$ cat src/rtl/alu_pkg.sv
// Shared constants for the ALU operand stage: extension-mode encodings,
// default datapath widths and the skid-buffer state encoding.
package alu_pkg;

    // Immediate extension modes as decoded from the instruction.
    localparam logic [1:0] EXT_ZERO  = 2'b00;
    localparam logic [1:0] EXT_SIGN  = 2'b01;
    localparam logic [1:0] EXT_UPPER = 2'b10;
    localparam logic [1:0] EXT_RSVD  = 2'b11;

    localparam int unsigned DEFAULT_WIDTH     = 32;
    localparam int unsigned DEFAULT_IMM_WIDTH = 16;

    // Encoded as {out_valid, skid_full} so both flags decode straight from the state.
    typedef enum logic [1:0] {
        StEmpty = 2'b00,
        StBusy  = 2'b10,
        StFull  = 2'b11
    } stage_state_e;

endpackage

$ cat src/rtl/alu_operand_stage_if.sv
// Handshake and operand bus between decode, the operand stage and the ALU mux inputs.
interface alu_operand_stage_if
    import alu_pkg::*;
#(
    parameter int unsigned WIDTH     = DEFAULT_WIDTH,
    parameter int unsigned IMM_WIDTH = DEFAULT_IMM_WIDTH
) ();

    logic                 in_valid;
    logic                 in_ready;
    logic [WIDTH-1:0]     in_rs;
    logic [WIDTH-1:0]     in_rt;
    logic [IMM_WIDTH-1:0] in_imm;
    logic [1:0]           in_ext_mode;
    logic                 in_alu_src;

    logic                 out_valid;
    logic                 out_ready;
    logic [WIDTH-1:0]     op_a;
    logic [WIDTH-1:0]     mux_in0;
    logic [WIDTH-1:0]     mux_in1;
    logic                 mux_sel;

    // Environment side: drives decoded operands and the ALU consume strobe.
    modport master (
        output in_valid, in_rs, in_rt, in_imm, in_ext_mode, in_alu_src, out_ready,
        input  in_ready, out_valid, op_a, mux_in0, mux_in1, mux_sel
    );

    // Operand stage side.
    modport slave (
        input  in_valid, in_rs, in_rt, in_imm, in_ext_mode, in_alu_src, out_ready,
        output in_ready, out_valid, op_a, mux_in0, mux_in1, mux_sel
    );

endinterface

$ cat src/rtl/imm_extend.sv
// Combinational immediate extender: zero, sign or upper placement of the raw field.
module imm_extend
    import alu_pkg::*;
#(
    parameter int unsigned WIDTH     = DEFAULT_WIDTH,
    parameter int unsigned IMM_WIDTH = DEFAULT_IMM_WIDTH
) (
    input  logic [IMM_WIDTH-1:0] imm,
    input  logic [1:0]           ext_mode,
    output logic [WIDTH-1:0]     ext
);

    localparam int unsigned PAD = WIDTH - IMM_WIDTH;

    // Select the extension; the reserved encoding quietly behaves as zero-extend.
    always_comb begin
        ext = {{PAD{1'b0}}, imm};
        unique case (ext_mode)
            EXT_ZERO:  ext = {{PAD{1'b0}}, imm};
            EXT_SIGN:  ext = {{PAD{imm[IMM_WIDTH-1]}}, imm};
            EXT_UPPER: ext = {imm, {PAD{1'b0}}};
            EXT_RSVD:  ext = {{PAD{1'b0}}, imm};
            default:   ext = {{PAD{1'b0}}, imm};
        endcase
    end

endmodule

$ cat src/rtl/alu_operand_stage.sv
// Registered operand stage feeding the ALU operand-B muxes, with a 2-entry skid
// buffer so decode can keep streaming while the ALU absorbs a one-cycle stall.
module alu_operand_stage
    import alu_pkg::*;
#(
    parameter int unsigned WIDTH     = DEFAULT_WIDTH,
    parameter int unsigned IMM_WIDTH = DEFAULT_IMM_WIDTH
) (
    input logic               clk,
    input logic               reset,
    alu_operand_stage_if.slave bus
);

    typedef struct packed {
        logic [WIDTH-1:0] rs;
        logic [WIDTH-1:0] rt;
        logic [WIDTH-1:0] imm;
        logic             src;
    } operand_t;

    stage_state_e     state;
    operand_t         out_reg;
    operand_t         skid_reg;
    operand_t         new_set;
    logic [WIDTH-1:0] imm_ext;
    logic             accept;
    logic             consume;

    imm_extend #(
        .WIDTH     (WIDTH),
        .IMM_WIDTH (IMM_WIDTH)
    ) u_imm_extend (
        .imm      (bus.in_imm),
        .ext_mode (bus.in_ext_mode),
        .ext      (imm_ext)
    );

    // Both flags come straight from the state register, so neither depends on out_ready.
    assign bus.out_valid = (state != StEmpty);
    assign bus.in_ready  = (state != StFull);

    assign accept  = bus.in_valid && bus.in_ready;
    assign consume = bus.out_valid && bus.out_ready;

    assign new_set = '{rs: bus.in_rs, rt: bus.in_rt, imm: imm_ext, src: bus.in_alu_src};

    // Skid-buffer FSM; output register loads from the input or the skid entry.
    always_ff @(posedge clk) begin
        if (reset) begin
            state    <= StEmpty;
            out_reg  <= '0;
            skid_reg <= '0;
        end else begin
            unique case (state)
                StEmpty: begin
                    if (accept) begin
                        out_reg <= new_set;
                        state   <= StBusy;
                    end
                end
                StBusy: begin
                    if (accept && consume) begin
                        out_reg <= new_set;
                    end else if (accept) begin
                        skid_reg <= new_set;
                        state    <= StFull;
                    end else if (consume) begin
                        state <= StEmpty;
                    end
                end
                StFull: begin
                    // in_ready is low here, so only a consume can happen.
                    if (consume) begin
                        out_reg <= skid_reg;
                        state   <= StBusy;
                    end
                end
                default: state <= StEmpty;
            endcase
        end
    end

    assign bus.op_a    = out_reg.rs;
    assign bus.mux_in0 = out_reg.rt;
    assign bus.mux_in1 = out_reg.imm;
    assign bus.mux_sel = out_reg.src;

endmodule
$ cat src/flat_wrapper.sv
// flat-port wrapper written by rule: the top's interface ports become plain ports
module alu_operand_stage_flat import alu_pkg::*;
#(
    parameter int unsigned WIDTH     = DEFAULT_WIDTH,
    parameter int unsigned IMM_WIDTH = DEFAULT_IMM_WIDTH
)
  (clk, reset, bus_in_valid, bus_in_rs, bus_in_rt, bus_in_imm, bus_in_ext_mode, bus_in_alu_src, bus_out_ready, bus_in_ready, bus_out_valid, bus_op_a, bus_mux_in0, bus_mux_in1, bus_mux_sel);
  alu_operand_stage_if #(.WIDTH(WIDTH), .IMM_WIDTH(IMM_WIDTH)) bus_i ();
  input logic clk;
  input logic reset;
  input wire logic [$bits(bus_i.in_valid)-1:0] bus_in_valid;
  input wire logic [$bits(bus_i.in_rs)-1:0] bus_in_rs;
  input wire logic [$bits(bus_i.in_rt)-1:0] bus_in_rt;
  input wire logic [$bits(bus_i.in_imm)-1:0] bus_in_imm;
  input wire logic [$bits(bus_i.in_ext_mode)-1:0] bus_in_ext_mode;
  input wire logic [$bits(bus_i.in_alu_src)-1:0] bus_in_alu_src;
  input wire logic [$bits(bus_i.out_ready)-1:0] bus_out_ready;
  output wire logic [$bits(bus_i.in_ready)-1:0] bus_in_ready;
  output wire logic [$bits(bus_i.out_valid)-1:0] bus_out_valid;
  output wire logic [$bits(bus_i.op_a)-1:0] bus_op_a;
  output wire logic [$bits(bus_i.mux_in0)-1:0] bus_mux_in0;
  output wire logic [$bits(bus_i.mux_in1)-1:0] bus_mux_in1;
  output wire logic [$bits(bus_i.mux_sel)-1:0] bus_mux_sel;
  assign bus_i.in_valid = bus_in_valid;
  assign bus_i.in_rs = bus_in_rs;
  assign bus_i.in_rt = bus_in_rt;
  assign bus_i.in_imm = bus_in_imm;
  assign bus_i.in_ext_mode = bus_in_ext_mode;
  assign bus_i.in_alu_src = bus_in_alu_src;
  assign bus_i.out_ready = bus_out_ready;
  assign bus_in_ready = bus_i.in_ready;
  assign bus_out_valid = bus_i.out_valid;
  assign bus_op_a = bus_i.op_a;
  assign bus_mux_in0 = bus_i.mux_in0;
  assign bus_mux_in1 = bus_i.mux_in1;
  assign bus_mux_sel = bus_i.mux_sel;
  alu_operand_stage #(.WIDTH(WIDTH), .IMM_WIDTH(IMM_WIDTH)) u_core (.clk(clk), .reset(reset), .bus(bus_i));
endmodule
$ cat config.mk
export PLATFORM = ihp-sg13g2
export DESIGN_NAME = alu_operand_stage_flat
export DESIGN_NICKNAME = d
export VERILOG_FILES = /design/src/rtl/alu_pkg.sv /design/src/rtl/alu_operand_stage_if.sv /design/src/rtl/imm_extend.sv /design/src/rtl/alu_operand_stage.sv /design/src/flat_wrapper.sv
export SDC_FILE = /design/constraint.sdc
export NUM_CORES = 1
export LEC_CHECK = 0
export ABC_CLOCK_PERIOD_IN_PS = 2400
export BUFFER_PORTS_ARGS = -buffer_cell sg13g2_buf_2
export CAP_MARGIN = 30
export CORE_ASPECT_RATIO = 0.75
export CORE_MARGIN = 25
export CORE_UTILIZATION = 40
export DETAILED_ROUTE_END_ITERATION = 16
export GPL_ROUTABILITY_DRIVEN = 0
export PLACE_DENSITY = 0.68
export REMOVE_ABC_BUFFERS = 1
export SYNTH_ARGS = -nofsm -noshare
export SYNTH_HDL_FRONTEND = slang
export SYNTH_SLANG_ARGS = --single-unit
$ cat constraint.sdc
create_clock -name clk -period 2.4 [get_ports clk]
set_input_delay 0 -clock clk [delete_from_list [all_inputs] [get_ports clk]]
set_output_delay 0 -clock clk [all_outputs]
set_load 0.005 [all_outputs]
==> results of run 1 <==
==> how the worst max path moves through the flow <==
stage                                       startpoint                                   to  slack, ns  depth (start not counted)
after floorplan           u_core.state[0]$_SDFFE_PP0P_  u_core.bus.mux_in1[16]$_SDFFE_PP0P_       0.39                          4
after global placement    u_core.state[0]$_SDFFE_PP0P_     u_core.bus.op_a[26]$_SDFFE_PP0P_       0.96                          6
after detailed placement  u_core.state[0]$_SDFFE_PP0P_  u_core.bus.mux_in0[17]$_SDFFE_PP0P_       0.93                          7
after CTS                 u_core.state[0]$_SDFFE_PP0P_     u_core.skid_reg[13]$_SDFFE_PP0P_       0.60                          8
after global routing      u_core.state[1]$_SDFFE_PP0P_     u_core.skid_reg[13]$_SDFFE_PP0P_       0.46                          8
final                     u_core.state[0]$_SDFFE_PP0P_     u_core.skid_reg[13]$_SDFFE_PP0P_       0.61                          8
==> logic make-up after synthesis <==
kind of cell	share of synthesized area, %
mux	6.49
flops	52.1
compound gates	6.94
xor+xnor	0.0787
other cells	0.0393
buf+inv	8.21
simple gates	26.2
==> what timing repair did <==
item                      4_1_cts  5_1_grt
hold endpoints to repair      195        0
hold buffers                   89        0
gates resized for setup         0        0
==> synthesized netlist by cell type (22+ instances only) <==
library cell / n
dfrbpq_1: 196
nand2_1: 147
nor2_1: 144
a21oi_1: 83
mux2_1: 66
nor2_2: 65
nor3_2: 64
nor3_1: 34
buf_8: 32
o21ai_1: 31
buf_1: 22
buf_2: 22
==> routing by layer <==
metal	part of all wire [%]	up-vias	GRT usage [%]
Metal3	50	90	13.8
Metal5	0	-	0
Metal4	1.4	0	0
Metal2	49	3725	16.8
Metal1	-	4455	-
==> final cells by class <==
class / count / area share (%)
clock buffers: 49 / 6.25
clock inverters: 4 / 0.0905
inverters: 17 / 0.438
multi-input cells: 710 / 30.4
flip-flops and latches: 196 / 39.9
tie cells: 196 / 5.91
repair buffers: 402 / 16.9
==> power breakdown <==
group / switching (mW) / total [mW] / internal, mW
combinational: 0.384 / 0.723 / 0.339
sequential: 0.0560 / 4.67 / 4.62
clock: 1.00 / 2.99 / 1.98
==> metrics by stage <==
stage / power, mW / worst slack (ns) / utilization (%) / hold slack [ns]
final: 8.38 / 0.613 / 53.6 / 0.184
after global routing: 8.66 / 0.460 / 53.6 / 0.154
after CTS: 8.43 / 0.600 / 53.6 / 0.151
after detailed placement: 5.34 / 0.930 / 47.0 / 0.185
after global placement: 5.33 / 0.965 / 47.0 / 0.179
after floorplan: 5.03 / 0.389 / - / 0.0527
==> critical path: cells and delay by family (launching register included) <==
family / cells / cell delay, ns
AOI/OAI and AO/OA: 1 / 0.08
DFF: 1 / 0.22
and+or+nand+nor: 3 / 0.42
buffers and inverters: 4 / 0.96
==> flow_summary.json, run 1 <==
{
  "run_status": "finished, violations left",
  "violations": "max-fanout violations",
  "final_layout_size_suffix_gt1_share_pct": 24.0,
  "finalClockSkew_ns": 0.00830,
  "holdPathEnd": "u_core.skid_reg[89]$_SDFFE_PP0P_",
  "p_per_area_mw_per_mm2": 349,
  "synth_top_cells_by_area": "dfrbpq_1 (52%), mux2_1 (6.5%), nand2_1 (5.8%)",
  "fin_crit_ns": 1.79,
  "postSynthCellCount": 1014,
  "die_h_um": 236,
  "cts_setup_buffers": 0,
  "avgSynthCellArea_um2": 18.2,
  "finalCritPeriodShare_pct": 74.5,
  "fillCellCount": 2503,
  "cp_slowest_cell": "dlygate4sd3_1",
  "synthToLayoutAreaGrowth_pct": 30.4,
  "io_buffers": 185,
  "yosysWarnings": 1,
  "required_ns": 2.66,
  "max_freq_mhz": 560,
  "final_cell_mix": "dfrbpq_1 (196), tiehi (196), buf_2 (193), nand2_1 (147), nor2_1 (144)",
  "dp_cells": 1432,
  "routedWlPerCell_um": 26.0,
  "final_nets": 1659,
  "die_area_mm2": 0.0703,
  "first_global_vias": 9133,
  "fanout_violations": 1,
  "io_pins": 186,
  "initial_core_util_pct": 41.1,
  "cts-root-buf": "buf_8",
  "regArea_mm2": 0.00960,
  "path_class": "reg2reg",
  "rr_startpoint": "u_core.state[0]$_SDFFE_PP0P_",
  "ant_nets": 0,
  "numCtsBuffers": 49,
  "placed_cell_area_mm2": 0.0211,
  "diodes": 0,
  "worstHoldPathCells": 4,
  "tightest_slew_ns": 0.419,
  "route.detailed.drc": 0,
  "r2r_cells": 8,
  "r2r_setup_slack_ns": 0.61,
  "cp-end-kind": "register",
  "n_tap_cell": 0,
  "avgViaCountPerCell": 5.25,
  "std_cell_rows": 48,
  "drtIter0Drc": 362,
  "min_from": "bus_in_rs[24]",
  "fin_cells": 1574,
  "rr_endpoint": "u_core.skid_reg[13]$_SDFFE_PP0P_",
  "num_vias": 8270,
  "critical-path-max-stage-delay_ns": 0.37,
  "cts_buffer_depth": 3,
  "critical-path-top-cell-by-count": "buf_1",
  "htree_levels": 5,
  "finalHoldViolations": 0,
  "metal3WireLength_mm": 20.3,
  "clk_pin_slew_ns": 0.03,
  "synth_top_flop_cell": "dfrbpq_1",
  "setup_viol": 0,
  "cts_tree": "done",
  "dp_hpwl_mm": 31.6,
  "rsz0062_at_grt": "false",
  "hold_class": "in2reg",
  "grt_antenna_before_repair": 0,
  "crit_fanout": 8,
  "vdd_ir_drop_max_v": 0.0117,
  "seq_area_frac_synth_pct": 52.1,
  "start_kind": "register",
  "drt-total-wl_mm": 40.9,
  "final_area_mm2": 0.0241,
  "ys_types": 28,
  "grt_pass1_wl_mm": 62.3,
  "drt-metal2-wl_mm": 20.0,
  "gr-usage-all-layers_pct": 7.59,
  "clkSinkCount": 196,
  "relSlewSlack_pct": 83.3,
  "synth_top_cell_by_area": "dfrbpq_1",
  "largest_register_ffs": 97,
  "dr.pass1.iters": 4,
  "syn_area_mm2": 0.0184,
  "die_x_um": 298,
  "insertion_delay_ns": 0.38,
  "arrival_ns": 2.05,
  "drv_slew": 0,
  "wl_metal4_um": 562,
  "grt_max_degree": 17,
  "yosysTopAreaCellShare_pct": 52.1,
  "crit_chain": "nand2b_2, nor2_2, buf_2, buf_1, buf_1, nand3_1, a21oi_1, dlygate4sd3_1",
  "maxCapViolations": 0,
  "multiInputGateArea_mm2": 0.00732,
  "p_leak_nw": 1450,
  "fin_tns_setup_ns": 0,
  "grt_overflow": 0,
  "core-area_mm2": 0.0449,
  "synth-seq-cells": 196
}
No activity file was read; power rests on OpenSTA's default activity.
==> run 2: changes to the inputs <==
ABC_AREA = 1   (was not set)
ABC_CLOCK_PERIOD_IN_PS = 1500   (was 2400)
PLACE_DENSITY = 0.7   (was 0.68)
clock period = 1.5 ns   (was 2.4 ns; I/O delays follow)
==> flow_summary.json, run 2 <==
{
  "run_status": "finished, violations left",
  "violations": "max-fanout violations",
  "syn_area_mm2": 0.0186,
  "r2r_setup_slack_ns": 0.16,
  "grt_max_degree": 17,
  "holdPathEnd": "u_core.skid_reg[2]$_SDFFE_PP0P_",
  "pwr-share-comb_pct": 9.2,
  "insertion_delay_ns": 0.38,
  "required_ns": 1.76,
  "final_nets": 1944,
  "cp_slowest_cell": "dfrbpq_1",
  "critical-path-max-stage-delay_ns": 0.25,
  "final_layout_size_suffix_gt1_share_pct": 14.7,
  "fillCellCount": 2667,
  "grt_pass1_wl_mm": 66.7,
  "clkSinkCount": 196,
  "p_leak_nw": 1450,
  "setup_viol": 0,
  "path_class": "reg2reg",
  "ant_nets": 0,
  "arrival_ns": 1.60,
  "synthTopCellsByCount": "nand2_1 (266), dfrbpq_1 (196), nor2_1 (165), nor2b_1 (147), a21oi_1 (97)",
  "std_cell_rows": 49,
  "routedWlPerCell_um": 23.0,
  "crit_fanout": 8,
  "sequentialPowerShare_pct": 55.4,
  "gr-usage-all-layers_pct": 7.98,
  "n_tap_cell": 0,
  "htree_levels": 5,
  "clkPwrFrac_pct": 35.4,
  "yosysMostFrequentCell": "nand2_1",
  "p_switching_mw": 2.35,
  "yosysWarnings": 1,
  "drt-total-wl_mm": 42.8,
  "final_cell_mix": "nand2_1 (266), buf_2 (206), dfrbpq_1 (196), tiehi (196), nor2_1 (165)",
  "num_vias": 9416,
  "rr_startpoint": "u_core.state[1]$_SDFFE_PP0P_",
  "largest_register_ffs": 97,
  "initial_core_util_pct": 40.5,
  "min_from": "bus_out_ready",
  "cts_tree": "done",
  "io_pins": 186,
  "swShare_pct": 17.3,
  "avgSynthCellArea_um2": 14.6,
  "io_buffers": 185,
  "die_x_um": 299,
  "yosysTopAreaCellShare_pct": 51.5,
  "finalCritPeriodShare_pct": 89.1,
  "cts_setup_buffers": 0,
  "finalHoldViolations": 0,
  "numCtsBuffers": 49,
  "hold_class": "in2reg",
  "fin_cells": 1859,
  "finalWorstSetupSlack_ns": 0.164,
  "drtIter0Drc": 372,
  "relSlewSlack_pct": 87.4,
  "clk_pin_slew_ns": 0.03,
  "cts-root-buf": "buf_8",
  "dp_hpwl_mm": 33.6,
  "die_area_mm2": 0.0709,
  "dr.pass1.iters": 4,
  "fin_crit_ns": 1.34,
  "drv_slew": 0,
  "seq_area_frac_synth_pct": 51.5,
  "total_power_mw": 13.6,
  "p_per_area_mw_per_mm2": 542,
  "rsz0062_at_grt": "false",
  "avgViaCountPerCell": 5.07,
  "vdd_ir_drop_max_v": 0.0109,
  "post-place-ws_ns": 0.0704,
  "synth-seq-cells": 196,
  "synth_top_flop_cell": "dfrbpq_1",
  "worstHoldPathCells": 6,
  "dp_cells": 1721,
  "diodes": 0,
  "synth_top_cells_by_area": "dfrbpq_1 (52%), nand2_1 (10%), nor2b_1 (7.2%)",
  "critical-path-top-cell-by-count": "buf_1",
  "cts_buffer_depth": 3,
  "final_common_cell": "nand2_1",
  "route.detailed.drc": 0,
  "first_global_vias": 10100,
  "r2r_cells": 8,
  "cellInternalPower_mw": 11.2,
  "finalClockSkew_ns": 0.00611,
  "maxCapViolations": 0,
  "grt_antenna_before_repair": 0,
  "rr_endpoint": "u_core.skid_reg[22]$_SDFFE_PP0P_",
  "crit_chain": "inv_1, nor2_2, inv_2, nor2_1, buf_1, buf_1, nand3_1, nor2b_1",
  "fanout_violations": 1,
  "tightest_slew_ns": 0.316,
  "synth_top_cell_by_area": "dfrbpq_1",
  "start_kind": "register",
  "synthToLayoutAreaGrowth_pct": 34.3,
  "core-area_mm2": 0.0461,
  "postSynthCellCount": 1275,
  "ys_types": 19,
  "grt_overflow": 0,
  "max_freq_mhz": 749,
  "cp-end-kind": "register",
  "die_h_um": 237
}
[run 2: cell count changes in the layout (fill, tap and decap cells not counted), moves of 16 or more]
cell	delta
nor3_2	-64
nor2_2	-64
nor2_1	+21
nand2_1	+119
a221oi_1	-17
nand2b_1	+80
mux2_1	-66
nor3_1	+37
nand3b_1	-16
nand3_1	+78
nor2b_1	+147
[run 2: worst max path at each step]
stage,depth (start not counted),end,from
final,8,u_core.skid_reg[22]$_SDFFE_PP0P_,u_core.state[1]$_SDFFE_PP0P_
after global routing,8,u_core.skid_reg[57]$_SDFFE_PP0P_,u_core.state[1]$_SDFFE_PP0P_
after CTS,7,u_core.bus.mux_in0[26]$_SDFFE_PP0P_,u_core.state[1]$_SDFFE_PP0P_
after detailed placement,7,u_core.bus.mux_in0[26]$_SDFFE_PP0P_,u_core.state[1]$_SDFFE_PP0P_
after global placement,7,u_core.bus.mux_in0[26]$_SDFFE_PP0P_,u_core.state[0]$_SDFFE_PP0P_
after floorplan,5,u_core.bus.mux_in0[0]$_SDFFE_PP0P_,u_core.state[0]$_SDFFE_PP0P_
[run 2: what timing repair did]
action / CTS / global route
hold endpoints to repair: 194 / 0
endpoints found under the setup margin: 0 / 32
gates resized for setup: 0 / 6
hold buffers: 85 / 0
[run 2: area by class of cell]
class,instances,area [µm²],area share [%]
clock inverter,4,21.8,0.0870
multi-input combinational,947,7820,31.3
clock buffer,49,1500,6.01
timing repair buffer,438,4490,17.9
inverter,29,161,0.645
sequential,196,9600,38.4
tie,196,1420,5.68
[run 2: metrics by stage]
step	cell area (µm²)	hold WS, ns	util (%)	TNS (ns)
2_1_floorplan	19000	0.0527	-	-376.28
3_3_place_gp	22100	0.184	48.0	0
3_5_place_dp	22100	0.186	48.0	0
4_1_cts	25000	0.0343	54.3	0
5_1_grt	25000	0.0664	54.3	0
6_report	25000	0.0407	54.3	0
[run 2: metal layers]
layer | track usage [%] | routed length [µm]
Metal3 | 13.4 | 19400
Metal2 | 19.1 | 22500
Metal5 | 0 | 20
Metal4 | 0.0370 | 833
[run 2: logic make-up after synthesis]
group                  count (synthesis)  share of synthesized area, %
flip-flops                           196                          51.5
buffers and inverters                131                          6.45
AO/OA/AOI/OAI                        118                          5.75
other                                  1                        0.0390
AND/OR/NAND/NOR                      828                          36.2
XOR/XNOR                               1                        0.0779
[run 2: power groups by stage]
stage	clock [mW]	combinational [mW]	sequential, mW
global placement	0	1.09	7.56
global route	5.10	1.40	7.53
detailed placement	0	1.10	7.57
CTS	4.87	1.25	7.51
finish	4.80	1.25	7.51
floorplan	0	0.603	7.56
[run 2: worst max-delay path, delay by kind of cell (launching register included)]
kind / cells / cell delay [ns]
buffers and inverters: 4 / 0.54
DFF: 1 / 0.25
and+or+nand+nor: 4 / 0.43
==> run 3: changes to the inputs <==
BUFFER_PORTS_ARGS = -buffer_cell sg13g2_buf_4   (was -buffer_cell sg13g2_buf_2)
==> flow_summary.json, run 3 (synthesis gave the netlist of run 2 again) <==
{
  "run_status": "finished, violations left",
  "violations": "max-fanout violations",
  "fillCellCount": 2566,
  "crit_family": "buffers and inverters",
  "die_area_mm2": 0.0709,
  "maxCapViolations": 0,
  "final_layout_size_suffix_gt1_share_pct": 14.9,
  "gr-usage-all-layers_pct": 8.02,
  "drv_slew": 0,
  "drtIter0Drc": 375,
  "routedWlPerCell_um": 22.9,
  "route.detailed.drc": 0,
  "cts_setup_buffers": 0,
  "grt_max_degree": 17,
  "finalWorstSetupSlack_ns": 0.168,
  "hold_class": "in2reg",
  "synthToLayoutAreaGrowth_pct": 39.7,
  "avgViaCountPerCell": 5.09,
  "die_h_um": 237,
  "path_class": "reg2reg",
  "clkSinkCount": 196,
  "p_per_area_mw_per_mm2": 526,
  "placed_cell_area_mm2": 0.0231,
  "utilization_pct": 56.5,
  "max_freq_mhz": 751,
  "first_global_vias": 10200,
  "num_vias": 9451,
  "initial_core_util_pct": 40.5,
  "grt_pass1_wl_mm": 67.4,
  "tightest_slew_ns": 0.351,
  "finalHoldViolations": 0,
  "drt-total-wl_mm": 42.5,
  "setup_viol": 0,
  "htree_levels": 5,
  "critical-path-top-cell-by-count": "buf_1",
  "n_tap_cell": 0,
  "p_leak_nw": 1420,
  "total_power_mw": 13.7,
  "cts-root-buf": "buf_8",
  "finalCritPeriodShare_pct": 88.8,
  "die_x_um": 299,
  "critical-path-max-stage-delay_ns": 0.22,
  "regArea_mm2": 0.00960,
  "finalClockSkew_ns": 0.00968,
  "cp-end-kind": "register",
  "crit_chain": "buf_1, buf_1, buf_1, buf_1, nand3_1, nand3_1, nor2_1, nor2_1",
  "final_area_mm2": 0.0260,
  "crit_buf_inv": 4,
  "final_cell_mix": "nand2_1 (266), dfrbpq_1 (196), tiehi (196), buf_4 (188), nor2_1 (165)",
  "core-area_mm2": 0.0461,
  "std_cell_rows": 49,
  "grt_antenna_before_repair": 0,
  "cts_resized": 0,
  "diodes": 0,
  "dr.pass1.iters": 4,
  "insertion_delay_ns": 0.38,
  "cp_slowest_cell": "buf_1",
  "required_ns": 1.75,
  "numCtsBuffers": 49,
  "io_pins": 186,
  "io_buffers": 185,
  "fin_tns_setup_ns": 0,
  "ant_nets": 0,
  "start_kind": "register",
  "multiInputGateArea_mm2": 0.00782,
  "crit_fanout": 8,
  "cts_hold_buffers": 87,
  "dp_hpwl_mm": 33.3,
  "cts_tree": "done",
  "largest_register_ffs": 97,
  "fin_crit_ns": 1.33,
  "final_nets": 1943,
  "cts_buffer_depth": 3,
  "fanout_violations": 1,
  "vdd_ir_drop_max_v": 0.0103,
  "rsz0062_at_grt": "false",
  "post-place-ws_ns": 0.208,
  "grt_overflow": 0,
  "arrival_ns": 1.59,
  "final_common_cell": "nand2_1",
  "clk_pin_slew_ns": 0.03,
  "relSlewSlack_pct": 86.0
}
run 3: cell types whose count changed in the layout (fill, tap and decap cells not counted), sizes merged:
cell,previous run,this run
buf,402,399
dlygate4sd3,85,87
run 3: final timing paths:
| kind | start | to | slack, ns | cells past startpoint |
|---|---|---|---|---|
| max reg2reg | u_core.state[1]$_SDFFE_PP0P_ | u_core.bus.mux_in1[7]$_SDFFE_PP0P_ | 0.17 | 8 |
| min reg2reg | u_core.skid_reg[63]$_SDFFE_PP0P_ | u_core.skid_reg[63]$_SDFFE_PP0P_ | 0.30 | 2 |
| max | u_core.state[1]$_SDFFE_PP0P_ | u_core.bus.mux_in1[7]$_SDFFE_PP0P_ | 0.17 | 8 |
| min | reset | u_core.skid_reg[57]$_SDFFE_PP0P_ | 0.17 | 3 |
run 3: cell type report:
| class | instances | share of cell area, % |
|---|---|---|
| Sequential cell | 196 | 36.9 |
| Multi-Input combinational cell | 947 | 30.0 |
| Timing Repair Buffer | 437 | 21.1 |
| Clock buffer | 49 | 5.78 |
| Tie cell | 196 | 5.46 |
| Inverter | 29 | 0.620 |
| Clock inverter | 4 | 0.0836 |
run 3: through the flow:
step | cells | hold WS, ns
floorplan | 1368 | 0.0527
global placement | 1718 | 0.172
detailed placement | 1718 | 0.175
CTS | 1858 | 0.151
global route | 1858 | 0.152
finish | 1858 | 0.166
run 3: worst min-delay path: cells and delay by family:
kind | cells | cell delay [ns]
buffers and inverters | 2 | 0.47
AO/OA/AOI/OAI | 1 | 0.04
run 3: per-layer routing:
layer	part of all wire, %	global-route usage (%)	wire [µm]	up-vias
Metal3	46	13.6	19700	119
Metal4	1.1	0	467	2
Metal5	0.035	0	15	-
Metal2	53	19.0	22300	4147
Metal1	-	-	-	5183
run 3: power breakdown:
part	internal [mW]	switching (mW)	total, mW
clock network	3.17	1.62	4.80
registers	7.42	0.0970	7.51
logic	0.757	0.637	1.39
